**config.mk**
```make
export PLATFORM = asap7
export DESIGN_NAME = merge_packetizer
export DESIGN_NICKNAME = d
export VERILOG_FILES = /design/src/rtl/merge_pkg.sv /design/src/rtl/flit_out_reg.sv /design/src/rtl/merge_packetizer.sv
export SDC_FILE = /design/constraint.sdc
export NUM_CORES = 1
export LEC_CHECK = 0
export BUFFER_PORTS_ARGS = -buffer_cell BUFx4_ASAP7_75t_R
export CORE_MARGIN = 1
export CORE_UTILIZATION = 55
export CORNER = BC
export CTS_CLUSTER_SIZE = 28
export DETAILED_ROUTE_END_ITERATION = 16
export PLACE_DENSITY = 0.82
export SLEW_MARGIN = 20
export SYNTH_ARGS = -nofsm -noshare
export SYNTH_HDL_FRONTEND = slang
export SYNTH_HIERARCHICAL = 1
export SYNTH_MINIMUM_KEEP_SIZE = 0
export SYNTH_SLANG_ARGS = --single-unit
```
**constraint.sdc**
```tcl
# times in ps, capacitances in fF
create_clock -name clk -period 315 [get_ports clk]
set_input_delay 15.75 -clock clk [delete_from_list [all_inputs] [get_ports clk]]
set_output_delay 15.75 -clock clk [all_outputs]
set_load 5 [all_outputs]
```
**src/rtl/merge_pkg.sv**
```systemverilog
// -----------------------------------------------------------------------------
// merge_pkg
// Shared types and helpers for the merge-router packetizer and the later
// mesh-injection stages.
//   `DW         flit width: {type[1:0], FP32 payload[31:0]}
//   `HEAD/`BODY/`TAIL  2-bit flit type codes
//   flit_type_t flit type enum (values equal the type macros)
//   pkt_state_t packetizer FSM states
//   TYPE_LSB, PAYLOAD_W, HEAD_X_LSB  flit / head-field offsets
//   relu_fp32() clamps negative FP32 values (any sign bit set) to +0.0
// -----------------------------------------------------------------------------
`ifndef DW
`define DW 34
`endif
`ifndef HEAD
`define HEAD 2'b01
`endif
`ifndef BODY
`define BODY 2'b10
`endif
`ifndef TAIL
`define TAIL 2'b11
`endif

package merge_pkg;

    typedef enum logic [1:0] {
        FLIT_HEAD = `HEAD,
        FLIT_BODY = `BODY,
        FLIT_TAIL = `TAIL
    } flit_type_t;

    typedef enum logic {
        IDLE    = 1'b0,
        PAYLOAD = 1'b1
    } pkt_state_t;

    // Type field sits on top of the payload; the head packs x, then y, then seq
    // upwards from bit 0 (y and seq offsets scale with the coordinate width).
    localparam int PAYLOAD_W  = `DW - 2;
    localparam int TYPE_LSB   = `DW - 2;
    localparam int HEAD_X_LSB = 0;

    // Negative values, including -0.0 and negative NaNs, become +0.0.
    function automatic logic [31:0] relu_fp32(input logic [31:0] value);
        return value[31] ? 32'h0000_0000 : value;
    endfunction

endpackage

```
**src/rtl/flit_out_reg.sv**
```systemverilog
// -----------------------------------------------------------------------------
// flit_out_reg
// Registered valid/ready output stage. A new flit may be loaded whenever the
// register is empty or its current flit is being taken this cycle (load_ok).
// The held flit stays stable until out_valid & out_ready.
// Ports:
//   clk, rst        clock, asynchronous active-high reset
//   load            request to load load_data this cycle (honoured if load_ok)
//   load_data [W]   flit to load
//   load_ok         register can accept a flit this cycle
//   out_data  [W]   registered flit
//   out_valid       registered flit valid
//   out_ready       downstream ready
// -----------------------------------------------------------------------------
module flit_out_reg #(
    parameter int W = 34
) (
    input  logic         clk,
    input  logic         rst,
    input  logic         load,
    input  logic [W-1:0] load_data,
    output logic         load_ok,
    output logic [W-1:0] out_data,
    output logic         out_valid,
    input  logic         out_ready
);

    assign load_ok = ~out_valid | out_ready;

    // NOTE: clocked state uses non-blocking assignments so every register
    // samples the pre-edge values regardless of statement order.
    always_ff @(posedge clk or posedge rst) begin
        if (rst) begin
            out_valid <= 1'b0;
            out_data  <= '0;
        end else if (load_ok) begin
            out_valid <= load;
            if (load) begin
                out_data <= load_data;
            end
        end
    end

endmodule

```
**src/rtl/merge_packetizer.sv**
```systemverilog
// -----------------------------------------------------------------------------
// merge_packetizer
// Groups every PKT_LEN summed FP32 flits from the merge router's local port
// into one wormhole packet: HEAD (dest + seq), PKT_LEN-1 BODY flits, TAIL.
// The HEAD is generated from the IDLE state without consuming an input flit.
// Optional feature: define MERGE_PACKETIZER_RELU_EN to clamp negative payloads
// to +0.0 before the output register (no added latency).
// Ports:
//   clk, rst          clock, asynchronous active-high reset
//   data_i  [`DW]     summed flit; type bits ignored, [`DW-3:0] is the payload
//   valid_i / ready_o input handshake
//   data_o  [`DW]     packet flit {type, payload}
//   valid_o / ready_i output handshake
//   pkt_cnt_o [16]    TAIL flits handed downstream, wrapping
// -----------------------------------------------------------------------------
module merge_packetizer
    import merge_pkg::*;
#(
    parameter int PKT_LEN = 8,
    parameter int DEST_X  = 0,
    parameter int DEST_Y  = 0,
    parameter int COORD_W = 4,
    parameter int SEQ_W   = 8
) (
    input  logic           clk,
    input  logic           rst,
    input  logic [`DW-1:0] data_i,
    input  logic           valid_i,
    output logic           ready_o,
    output logic [`DW-1:0] data_o,
    output logic           valid_o,
    input  logic           ready_i,
    output logic [15:0]    pkt_cnt_o
);

    localparam int CNT_W   = (PKT_LEN > 1) ? $clog2(PKT_LEN) : 1;
    localparam int Y_LSB   = HEAD_X_LSB + COORD_W;
    localparam int SEQ_LSB = Y_LSB + COORD_W;
    localparam logic [CNT_W-1:0] LAST_CNT = CNT_W'(PKT_LEN - 1);

    pkt_state_t           state, state_n;
    logic [CNT_W-1:0]     cnt, cnt_n;
    logic [SEQ_W-1:0]     seq, seq_n;
    logic                 load, load_ok;
    logic [`DW-1:0]       load_data;
    logic [`DW-1:0]       head_flit;
    logic [PAYLOAD_W-1:0] payload;
    flit_type_t           body_type;
    logic                 unused_type_bits;

    // Incoming type bits carry no meaning here; the packetizer assigns its own.
    assign unused_type_bits = ^data_i[TYPE_LSB +: 2];

`ifdef MERGE_PACKETIZER_RELU_EN
    assign payload = relu_fp32(data_i[PAYLOAD_W-1:0]);
`else
    assign payload = data_i[PAYLOAD_W-1:0];
`endif

    assign body_type = (cnt == LAST_CNT) ? FLIT_TAIL : FLIT_BODY;

    always_comb begin
        head_flit                         = '0;
        head_flit[TYPE_LSB +: 2]          = FLIT_HEAD;
        head_flit[HEAD_X_LSB +: COORD_W]  = COORD_W'(DEST_X);
        head_flit[Y_LSB +: COORD_W]       = COORD_W'(DEST_Y);
        head_flit[SEQ_LSB +: SEQ_W]       = seq;
    end

    // NOTE: every signal written here gets a default first, so no path can
    // leave it unassigned and infer a latch.
    always_comb begin
        state_n   = state;
        cnt_n     = cnt;
        seq_n     = seq;
        ready_o   = 1'b0;
        load      = 1'b0;
        load_data = '0;
        unique case (state)
            IDLE: begin
                // Head is emitted on sight of a pending flit; the flit itself
                // stays on the input until PAYLOAD accepts it.
                if (valid_i && load_ok) begin
                    load      = 1'b1;
                    load_data = head_flit;
                    cnt_n     = '0;
                    state_n   = PAYLOAD;
                end
            end
            PAYLOAD: begin
                ready_o = load_ok;
                if (valid_i && load_ok) begin
                    load      = 1'b1;
                    load_data = {body_type, payload};
                    if (cnt == LAST_CNT) begin
                        cnt_n   = '0;
                        seq_n   = seq + SEQ_W'(1);
                        state_n = IDLE;
                    end else begin
                        cnt_n = cnt + CNT_W'(1);
                    end
                end
            end
            default: state_n = IDLE;
        endcase
    end

    always_ff @(posedge clk or posedge rst) begin
        if (rst) begin
            state <= IDLE;
            cnt   <= '0;
            seq   <= '0;
        end else begin
            state <= state_n;
            cnt   <= cnt_n;
            seq   <= seq_n;
        end
    end

    always_ff @(posedge clk or posedge rst) begin
        if (rst) begin
            pkt_cnt_o <= '0;
        end else if (valid_o && ready_i && (data_o[TYPE_LSB +: 2] == FLIT_TAIL)) begin
            pkt_cnt_o <= pkt_cnt_o + 16'd1;
        end
    end

    flit_out_reg #(
        .W(`DW)
    ) u_out_reg (
        .clk       (clk),
        .rst       (rst),
        .load      (load),
        .load_data (load_data),
        .load_ok   (load_ok),
        .out_data  (data_o),
        .out_valid (valid_o),
        .out_ready (ready_i)
    );

endmodule

```
==> results of run 1 <==
## final cells by class
type	count	area share [%]
Sequential cell	63	37.9
Multi-Input combinational cell	190	30.7
Timing Repair Buffer	116	17.6
Tie cell	63	4.37
Inverter	59	4.09
Tap cell	68	3.14
Clock buffer	14	2.26
## cell usage after synthesis, drive strengths merged (9+ instances only)
cell type	number
DFFASRHQN	63
INV	59
NAND2	45
OA21	35
AND3	26
BUF	17
XNOR2	15
AND2	14
OAI21	13
OR3	9
OR4	9
## registers in the layout (all words and copies together), names as in the netlist
name,flops
u_out_reg/out_valid,1
pkt_cnt_o,16
state,1
seq,8
u_out_reg/out_data,34
cnt,3
## per-layer routing
metal  part of all wire (%)  vias to the layer above  GRT usage (%)
M7                        0                        -              0
M6                        0                        0              0
M5                      5.3                        0           3.95
M4                      9.0                       57           2.58
M3                       50                      221           17.8
M2                       35                     1852           19.1
M1                        -                     1315              -
## power groups by stage
stage,combinational [mW],sequential (mW),clock (mW)
3_5_place_dp,0.520,0.468,0
3_3_place_gp,0.514,0.465,0
4_1_cts,0.525,0.460,0.198
2_1_floorplan,0.391,0.457,0
5_1_grt,0.545,0.466,0.206
6_report,0.526,0.460,0.195
## timing repair
item,4_1_cts,5_1_grt
resized for setup,0,0
hold buffers,16,9
hold endpoints to repair,16,9
## worst register-to-register path: stages (launching register included)
cell	delay, ps
DFFASRHQNx1	50
OR2x2	23
NAND2x1	18
INVx1	17
OAI21x1	12
BUFx6f	26
NAND2x1	49
OA21x2	18
## path summary, 6_finish.rpt
path                                     start                endpoint  slack (ps)  depth (start not counted)
min                                    ready_i     u_out_reg/out_valid           7                          4
max reg2reg                u_out_reg/out_valid   u_out_reg/out_data[9]          88                          7
min in group asynchronous                  rst                  cnt[0]          22                          2
max                        u_out_reg/out_valid   u_out_reg/out_data[9]          88                          7
max in group asynchronous                  rst  u_out_reg/out_data[30]         250                          2
min reg2reg                             cnt[2]                  cnt[2]          45                          1
## cells by family (layout without fill, tap and decap cells)
logic type      count (synthesis)  in the layout  synth area share (%)
xor+xnor                       20             20                  6.77
flops                          63             63                  50.4
buf+inv                        76            189                  8.53
compound gates                 55             55                  12.2
simple gates                  115            115                  21.9
other cells                     2             63                 0.185
## stage by stage
stage	cell area, um2	utilization (%)	hold slack [ps]	total power, mW
6_report	63.1	74.4	7.39	1.18
5_1_grt	63.1	74.4	5.42	1.22
4_1_cts	62.4	73.6	0.00781	1.18
3_5_place_dp	59.8	70.6	43.3	0.988
3_3_place_gp	59.8	70.6	42.6	0.980
2_1_floorplan	50.0	-	23.8	0.848
==> summary.md, run 1 <==
| Metric | Value |
|---|---|
| M2 wire length | `314 um` |
| Post-synth top flop | `DFFASRHQNx1` |
| Dpl ws | `102 ps` |
| Clock skew | `3.40 ps` |
| Final WS setup | `88.0 ps` |
| Max-slew violations | `0` |
| Ys async rst share | `100%` |
| Postcts setup bufs | `0` |
| Seq pwr share | `38.9%` |
| ANT nets after route | `0` |
| Area grow syn2layout | `33.2%` |
| Die W | `11.3 um` |
| First-pass GRT wire length | `1.44 mm` |
| Yosys warnings | `33` |
| Critical Path Sink Type | `flop` |
| Status | `finished clean` |
| Fmax | `4410 MHz` |
| CP startpoint kind | `flop` |
| Synth Cell Area | `47.4 um2` |
| TNS Setup | `0 ps` |
| Top cell type's share of synthesized area | `50.4%` |
| Fillers | `457` |
| Switching share of total power | `37.5%` |
| CP bufs+invs | `2` |
| CP required | `344 ps` |
| DRC | `0` |
| Crit path arrival time | `256 ps` |
| Sw power | `0.443 mW` |
| Drt via density | `6.01` |
| Least-Margin Pin Slew | `214 ps` |
| Cell mode on critical path | `NAND2x1` |
| Post-DP HPWL | `636 um` |
| Hold Vio Cnt, Final | `0` |
| Sequential element share of the synthesized area | `50.4%` |
| Leakage | `32.7 nW` |
| Clock tree buffer depth | `2` |
| Largest cells by area after synthesis | `DFFASRHQNx1, NAND2x1, OA21x2` |
| Average wire per standard cell | `1.54 um` |
| Kind of critical path | `flop to flop` |
| Combinational Power Share | `44.6%` |
| Max-slew headroom | `33.2%` |
| Ratio of cells with drive above 1 in the final layout | `40.2%` |
| Post-synth top area cell | `DFFASRHQNx1` |
| Chip height | `11.3 um` |
| Fin nets | `540` |
| Area of the multi-input gates | `19.3 um2` |
| Min Tclk post-route | `227 ps` |
| Non-Filler Instances | `573` |
| Maxcap violations | `0` |
| Top Family by Delay on Critical Path | `simple AND/OR/NAND/NOR gates` |
| Ant diodes | `0` |
| WL M4 | `80 um` |
| GP Congestion | `0.523` |
| Most common cell after layout, fill and taps aside | `BUFx4` |
| Initial core utilization | `55.9%` |
| Register area | `23.9 um2` |
| M3 Wirelength | `443 um` |
| Pin count of the biggest net entering global routing | `69` |
| Syn Area/Cell | `0.143 um2` |
| Worst-Skew Late Latency | `43 ps` |
| Crit share post-route | `72.1%` |
| FP Rows | `34` |
| Area of the core | `84.8 um2` |
| Vias in the first global route | `3,271` |
| Clk pwr share | `16.5%` |
| Synth Instances | `331` |
| Num CTS Buffers | `9` |
| P_int | `0.738 mW` |
| Worst-path fanout max | `68` |
| Root Buffer | `BUFx2` |
| Commonest cells after routing, fill and taps aside | `BUFx4, DFFASRHQNx1, TIEHIx1` |
| RSZ-0062 raised after global routing | `false` |
| Critical Path, Cell by Cell | `OR2x2 > NAND2x1 > INVx1 > OAI21x1 > BUFx6f > NAND2x1 > OA21x2` |
| Placed cell count | `534` |
| Flops & latches, synth | `63` |
| TritonRoute pass-1 iters | `4` |
| I/O Pins | `90` |
| Hold Crit Class | `input pin to flop` |
| DRT iter0 DRCs | `134` |
| Clk slew on worst S/H paths | `20 ps` |
| TritonCTS clock tree | `built` |
| VDD IR max | `4.98 mV` |
| CP max stage delay | `50 ps` |
| Power per Cell Area | `18,700 mW/mm2` |
| Synth cell types | `23` |
| # setup viols final | `0` |
| CP max stage cell | `DFFASRHQNx1` |
| Vias post-DR | `3,445` |
| GRT Overall Usage | `8.83%` |
| H-tree depth | `3` |
| Final WL | `885 um` |
| Global route total overflow | `0` |
| Die ar. | `127 um2` |
| Buffers added on ports | `87` |
| CTS sink count | `63` |
Note: power is estimated with default switching activity, not from simulation.
==> run 2, diff against run 1 <==
- clock period: 315 -> 230 ps (I/O delays scaled with it)
==> summary.md, run 2 (synthesis gave the netlist of run 1 again) <==
| Metric | Value |
|---|---|
| Chip height | `11.3 um` |
| Die W | `11.3 um` |
| CP max stage delay | `50 ps` |
| Maxcap violations | `0` |
| TritonCTS clock tree | `built` |
| CP Capture Point | `u_out_reg/out_data[4]` |
| Average wire per standard cell | `1.52 um` |
| Area of the core | `84.8 um2` |
| Max-slew headroom | `74.8%` |
| Clock skew | `3.53 ps` |
| RSZ-0062 raised after global routing | `false` |
| Dpl ws | `26.5 ps` |
| Kind of critical path | `flop to flop` |
| Reg2reg start | `u_out_reg/out_valid` |
| Clk slew on worst S/H paths | `23 ps` |
| Postcts setup bufs | `0` |
| Max-slew violations | `0` |
| ANT nets after route | `0` |
| Clock tree buffer depth | `2` |
| Fin nets | `549` |
| Vias post-DR | `3,400` |
| Fmax | `4590 MHz` |
| Leakage | `33.7 nW` |
| Status | `finished clean` |
| Fin util | `75.8%` |
| Most common cell after layout, fill and taps aside | `BUFx4` |
| TritonRoute pass-1 iters | `3` |
| VDD IR max | `6.70 mV` |
| Pin count of the biggest net entering global routing | `51` |
| I/O Pins | `90` |
| Area after DPL | `60.2 um2` |
| Design area | `64.2 um2` |
| Crit path arrival time | `250 ps` |
| Worst R2R End | `u_out_reg/out_data[4]` |
| Num CTS Buffers | `9` |
| FP Rows | `34` |
| Hold Crit Class | `input pin to flop` |
| Largest regs | `u_out_reg/out_data: 34 flops, pkt_cnt_o: 16 flops, seq: 8 flops` |
| Final WL | `886 um` |
| Critical Path Sink Type | `flop` |
| CP max stage cell | `DFFASRHQNx1` |
| H-tree depth | `3` |
| Ratio of cells with drive above 1 in the final layout | `41.5%` |
| Most flop-heavy register | `u_out_reg/out_data` |
| Min Tclk post-route | `218 ps` |
| Hold Vio Cnt, Final | `0` |
| First-pass GRT wire length | `1.48 mm` |
| Cell mode on critical path | `NAND2x1` |
| Drt via density | `5.82` |
| Global route total overflow | `0` |
| Critical Path, Cell by Cell | `OR2x2 > NAND2x1 > INVx1 > OAI21x1 > BUFx6f > NAND2x1 > OA21x2` |
| Ant diodes | `0` |
| GRT Overall Usage | `9.03%` |
| CP bufs+invs | `2` |
| Fillers | `419` |
| Critical path depth in cells | `7` |
| GP Congestion | `0.530` |
| Flop2flop setup slack | `12 ps` |
| DRT iter0 DRCs | `83` |
| Critical Path Source | `u_out_reg/out_valid` |
| Worst-Skew Late Latency | `44 ps` |
| DRC | `0` |
| CP startpoint kind | `flop` |
| Worst-path fanout max | `50` |
| Crit share post-route | `94.8%` |
| CTS sink count | `63` |
| Root Buffer | `BUFx2` |
| Vias in the first global route | `3,363` |
| TNS Setup | `0 ps` |
| Largest register FFs | `34` |
| Top Family by Delay on Critical Path | `simple AND/OR/NAND/NOR gates` |
| Initial core utilization | `55.9%` |
| Commonest cells after routing, fill and taps aside | `BUFx4, DFFASRHQNx1, TIEHIx1` |
| Buffers added on ports | `87` |
| Hold path depth | `4` |
| # setup viols final | `0` |
| R2R cell count | `7` |
| Post-DP HPWL | `639 um` |
| CP required | `262 ps` |
| Area grow syn2layout | `35.6%` |
| Power per Cell Area | `26,000 mW/mm2` |
| Final WS setup | `12.0 ps` |
| Die ar. | `127 um2` |
| Least-Margin Pin Slew | `80.5 ps` |
==> run 2: cell count changes in the layout (fill, tap and decap cells not counted) <==
cell    previous run  this run
INVx3              0         1
BUFx12             0         2
BUFx6f             1         2
BUFx3              3         6
BUFx2             35        40
BUFx8              4         3
==> run 2: per-stage QoR <==
| stage | std cells | hold slack [ps] | total power [mW] |
|---|---|---|---|
| after floorplan | 392 | 19.6 | 1.16 |
| after global placement | 538 | 26.5 | 1.34 |
| after detailed placement | 538 | 26.5 | 1.35 |
| after CTS | 584 | 4.88 | 1.68 |
| after global routing | 584 | 3.47 | 1.72 |
| final | 584 | 6.36 | 1.67 |
==> run 2: cell type report <==
class                           instances  area [um2]  share of cell area (%)
Clock inverter                          1      0.0729                   0.114
Sequential cell                        63        23.9                    37.2
Timing Repair Buffer                  125        11.9                    18.5
Tie cell                               63        2.76                    4.29
Tap cell                               68        1.98                    3.09
Clock buffer                           15        1.72                    2.68
Inverter                               59        2.58                    4.02
Multi-Input combinational cell        190        19.3                    30.1
==> run 2: power by group <==
part / switching, mW / total [mW] / internal [mW]
Combinational: 0.363 / 0.726 / 0.362
Sequential: 0.112 / 0.627 / 0.515
Clock: 0.143 / 0.318 / 0.176
Total: 0.618 / 1.67 / 1.05
==> run 2: worst min-delay path, delay by kind of cell <==
kind | cells | cell delay, ps
simple gates | 1 | 11
compound gates | 1 | 16
buf+inv | 2 | 27
==> run 2: worst min-delay path by stage <==
stage,from,to,slack (ps)
after floorplan,ready_i,u_out_reg/out_valid,20
after global placement,rst,u_out_reg/out_data[15],26
after detailed placement,rst,u_out_reg/out_data[15],27
after CTS,data_i[31],u_out_reg/out_data[31],5
after global routing,data_i[31],u_out_reg/out_data[31],3
final,data_i[16],u_out_reg/out_data[16],6
==> run 2: what timing repair did <==
action	CTS	global route
setup endpoints to repair	0	0
hold endpoints to repair	59	0
hold buffers	30	0
gates resized for setup	0	0
==> run 2: metal layers <==
metal | part of all wire (%) | global-route usage, % | wire length (um)
M2 | 35 | 19.3 | 310
M3 | 51 | 18.5 | 449
M4 | 9.3 | 2.52 | 82
M5 | 5.0 | 3.95 | 44
M6 | 0 | 0 | 0
M7 | 0 | 0 | 0
==> run 3, diff against run 2 <==
- CORE_UTILIZATION: 55 -> 52
- PLACE_DENSITY: 0.82 -> 0.79
==> summary.md, run 3 (synthesis gave the netlist of run 1 again) <==
| Metric | Value |
|---|---|
| Failing checks | `negative setup slack` |
| M2 wire length | `339 um` |
| M2 Resource Use GR | `19.6%` |
| Clock tree buffer depth | `2` |
| P_int | `1.09 mW` |
| TritonRoute pass-1 iters | `3` |
| Placed cell count | `538` |
| FP Rows | `35` |
| Combinational Power Share | `42.3%` |
| Drt via density | `5.85` |
| CP required | `261 ps` |
| Status | `complete, but fails checks` |
| Hold Vio Cnt, Final | `0` |
| Vias post-DR | `3,399` |
| GRT Overall Usage | `8.45%` |
| # setup viols final | `14` |
| Non-Filler Instances | `581` |
| GP Congestion | `0.517` |
| M3 Use GR | `16.3%` |
| Worst-path fanout max | `68` |
| Critical Path Sink Type | `flop` |
| Die W | `11.5 um` |
| Crit share post-route | `103%` |
| Leakage | `33.6 nW` |
| Hold Crit Class | `input pin to async pin` |
| Post-DP HPWL | `619 um` |
| Clk slew on worst S/H paths | `24 ps` |
| Sw power | `0.618 mW` |
| CTS sink count | `63` |
| Register area | `23.9 um2` |
| TritonCTS clock tree | `built` |
| Commonest cells after routing, fill and taps aside | `BUFx4, DFFASRHQNx1, TIEHIx1` |
| Crit path arrival time | `269 ps` |
| Critical Path, Cell by Cell | `OR2x2 > NAND2x1 > INVx1 > OAI21x1 > BUFx6f > NAND2x1 > OA21x2` |
| Most flop-heavy register | `u_out_reg/out_data` |
| Final WL | `883 um` |
| Largest register FFs | `34` |
| Maxcap violations | `0` |
| Pin count of the biggest net entering global routing | `69` |
| Fmax | `4210 MHz` |
| Switching share of total power | `36.2%` |
| Die ar. | `133 um2` |
| Chip height | `11.5 um` |
| Area grow syn2layout | `35.3%` |
| Grt M4 use | `2.00%` |
| M3 Wirelength | `431 um` |
| Most common cell after layout, fill and taps aside | `BUFx4` |
| Area of the core | `89.8 um2` |
| RSZ-0062 raised after global routing | `false` |
| Initial core utilization | `52.7%` |
| Area of the multi-input gates | `19.3 um2` |
| Postcts setup bufs | `0` |
| Kind of critical path | `flop to flop` |
| Hold_ws | `3.14 ps` |
| Buffers added on ports | `87` |
| Min Tclk post-route | `238 ps` |
| Max-slew violations | `0` |
| Final WS setup | `-7.55 ps` |
| Clock skew | `3.85 ps` |
| Ant diodes | `0` |
| Largest regs | `u_out_reg/out_data: 34 flops, pkt_cnt_o: 16 flops, seq: 8 flops` |
| Root Buffer | `BUFx2` |
| Power per Cell Area | `26,700 mW/mm2` |
| Least-Margin Pin Slew | `143 ps` |
| Global route total overflow | `0` |
| DRC | `0` |
| CP startpoint kind | `flop` |
| DRT iter0 DRCs | `95` |
| Cell mode on critical path | `NAND2x1` |
| Busiest metal layer after global routing | `M2` |
| I/O Pins | `90` |
| Fin nets | `544` |
| Average wire per standard cell | `1.52 um` |
| Num CTS Buffers | `9` |
| WL M4 | `67 um` |
| CP max stage delay | `50 ps` |
| Seq pwr share | `36.7%` |
| VDD IR max | `7.26 mV` |
| First-pass GRT wire length | `1.47 mm` |
| H-tree depth | `3` |
| Clk pwr share | `21.0%` |
| ANT nets after route | `0` |
| Vias in the first global route | `3,130` |
| CP max stage cell | `DFFASRHQNx1` |
| Max-slew headroom | `55.4%` |
| Worst-Skew Late Latency | `45 ps` |
| Fillers | `458` |
| Ratio of cells with drive above 1 in the final layout | `40.9%` |
[run 3: changes by cell type in the layout (fill, tap and decap cells not counted), sizes merged]
cell	previous run	this run
INV	60	59
BUF	140	136
[run 3: area by class of cell]
cell class                      instances  area share [%]
Clock buffer                           16            3.14
Sequential cell                        63            37.3
Tap cell                               70            3.19
Multi-Input combinational cell        190            30.2
Inverter                               59            4.03
Tie cell                               63            4.30
Timing Repair Buffer                  120            17.8
[run 3: metrics by stage]
stage	TNS (ps)	total power [mW]	setup slack, ps	utilization [%]	area (um2)
finish	-54.7	1.71	-7.55	71.3	64.0
global route	0	1.76	3.31	71.3	64.0
CTS	0	1.71	12.5	71.3	64.0
detailed placement	0	1.35	17.5	66.9	60.1
global placement	0	1.34	20.0	66.9	60.1
floorplan	0	1.16	2.84	-	50.0
[run 3: repair_timing]
action / CTS / global route
resized for setup: 0 / 0
hold endpoints to repair: 84 / 0
hold buffers: 27 / 0
[run 3: power groups by stage]
stage | registers [mW] | clock network (mW) | logic (mW)
3_5_place_dp | 0.639 | 0 | 0.713
4_1_cts | 0.627 | 0.360 | 0.725
2_1_floorplan | 0.627 | 0 | 0.535
5_1_grt | 0.636 | 0.374 | 0.750
6_report | 0.627 | 0.358 | 0.722
3_3_place_gp | 0.637 | 0 | 0.706
[run 3: worst paths after layout]
check	startpoint	end	slack [ps]	cells past startpoint
worst max-delay path	u_out_reg/out_valid	u_out_reg/out_data[11]	-8	7
worst min-delay path	rst	u_out_reg/out_data[6]	3	4
worst max register to register	u_out_reg/out_valid	u_out_reg/out_data[11]	-8	7
worst min register to register	cnt[2]	cnt[2]	44	1
max in group asynchronous	rst	u_out_reg/out_data[5]	197	4
min in group clk	data_i[31]	u_out_reg/out_data[31]	6	4
[run 3: layer usage]
layer,share of wire [%],vias up
M1,-,1325
M2,38,1797
M3,49,217
M4,7.6,60
M5,5.1,0
M6,0,0
M7,0,-
[run 3: critical path, delay by kind of cell, from the launching register on]
family                 cells  cell delay [ps]
DFF                        1               50
buffers and inverters      2               38
AOI/OAI and AO/OA          2               30
and+or+nand+nor            3               65
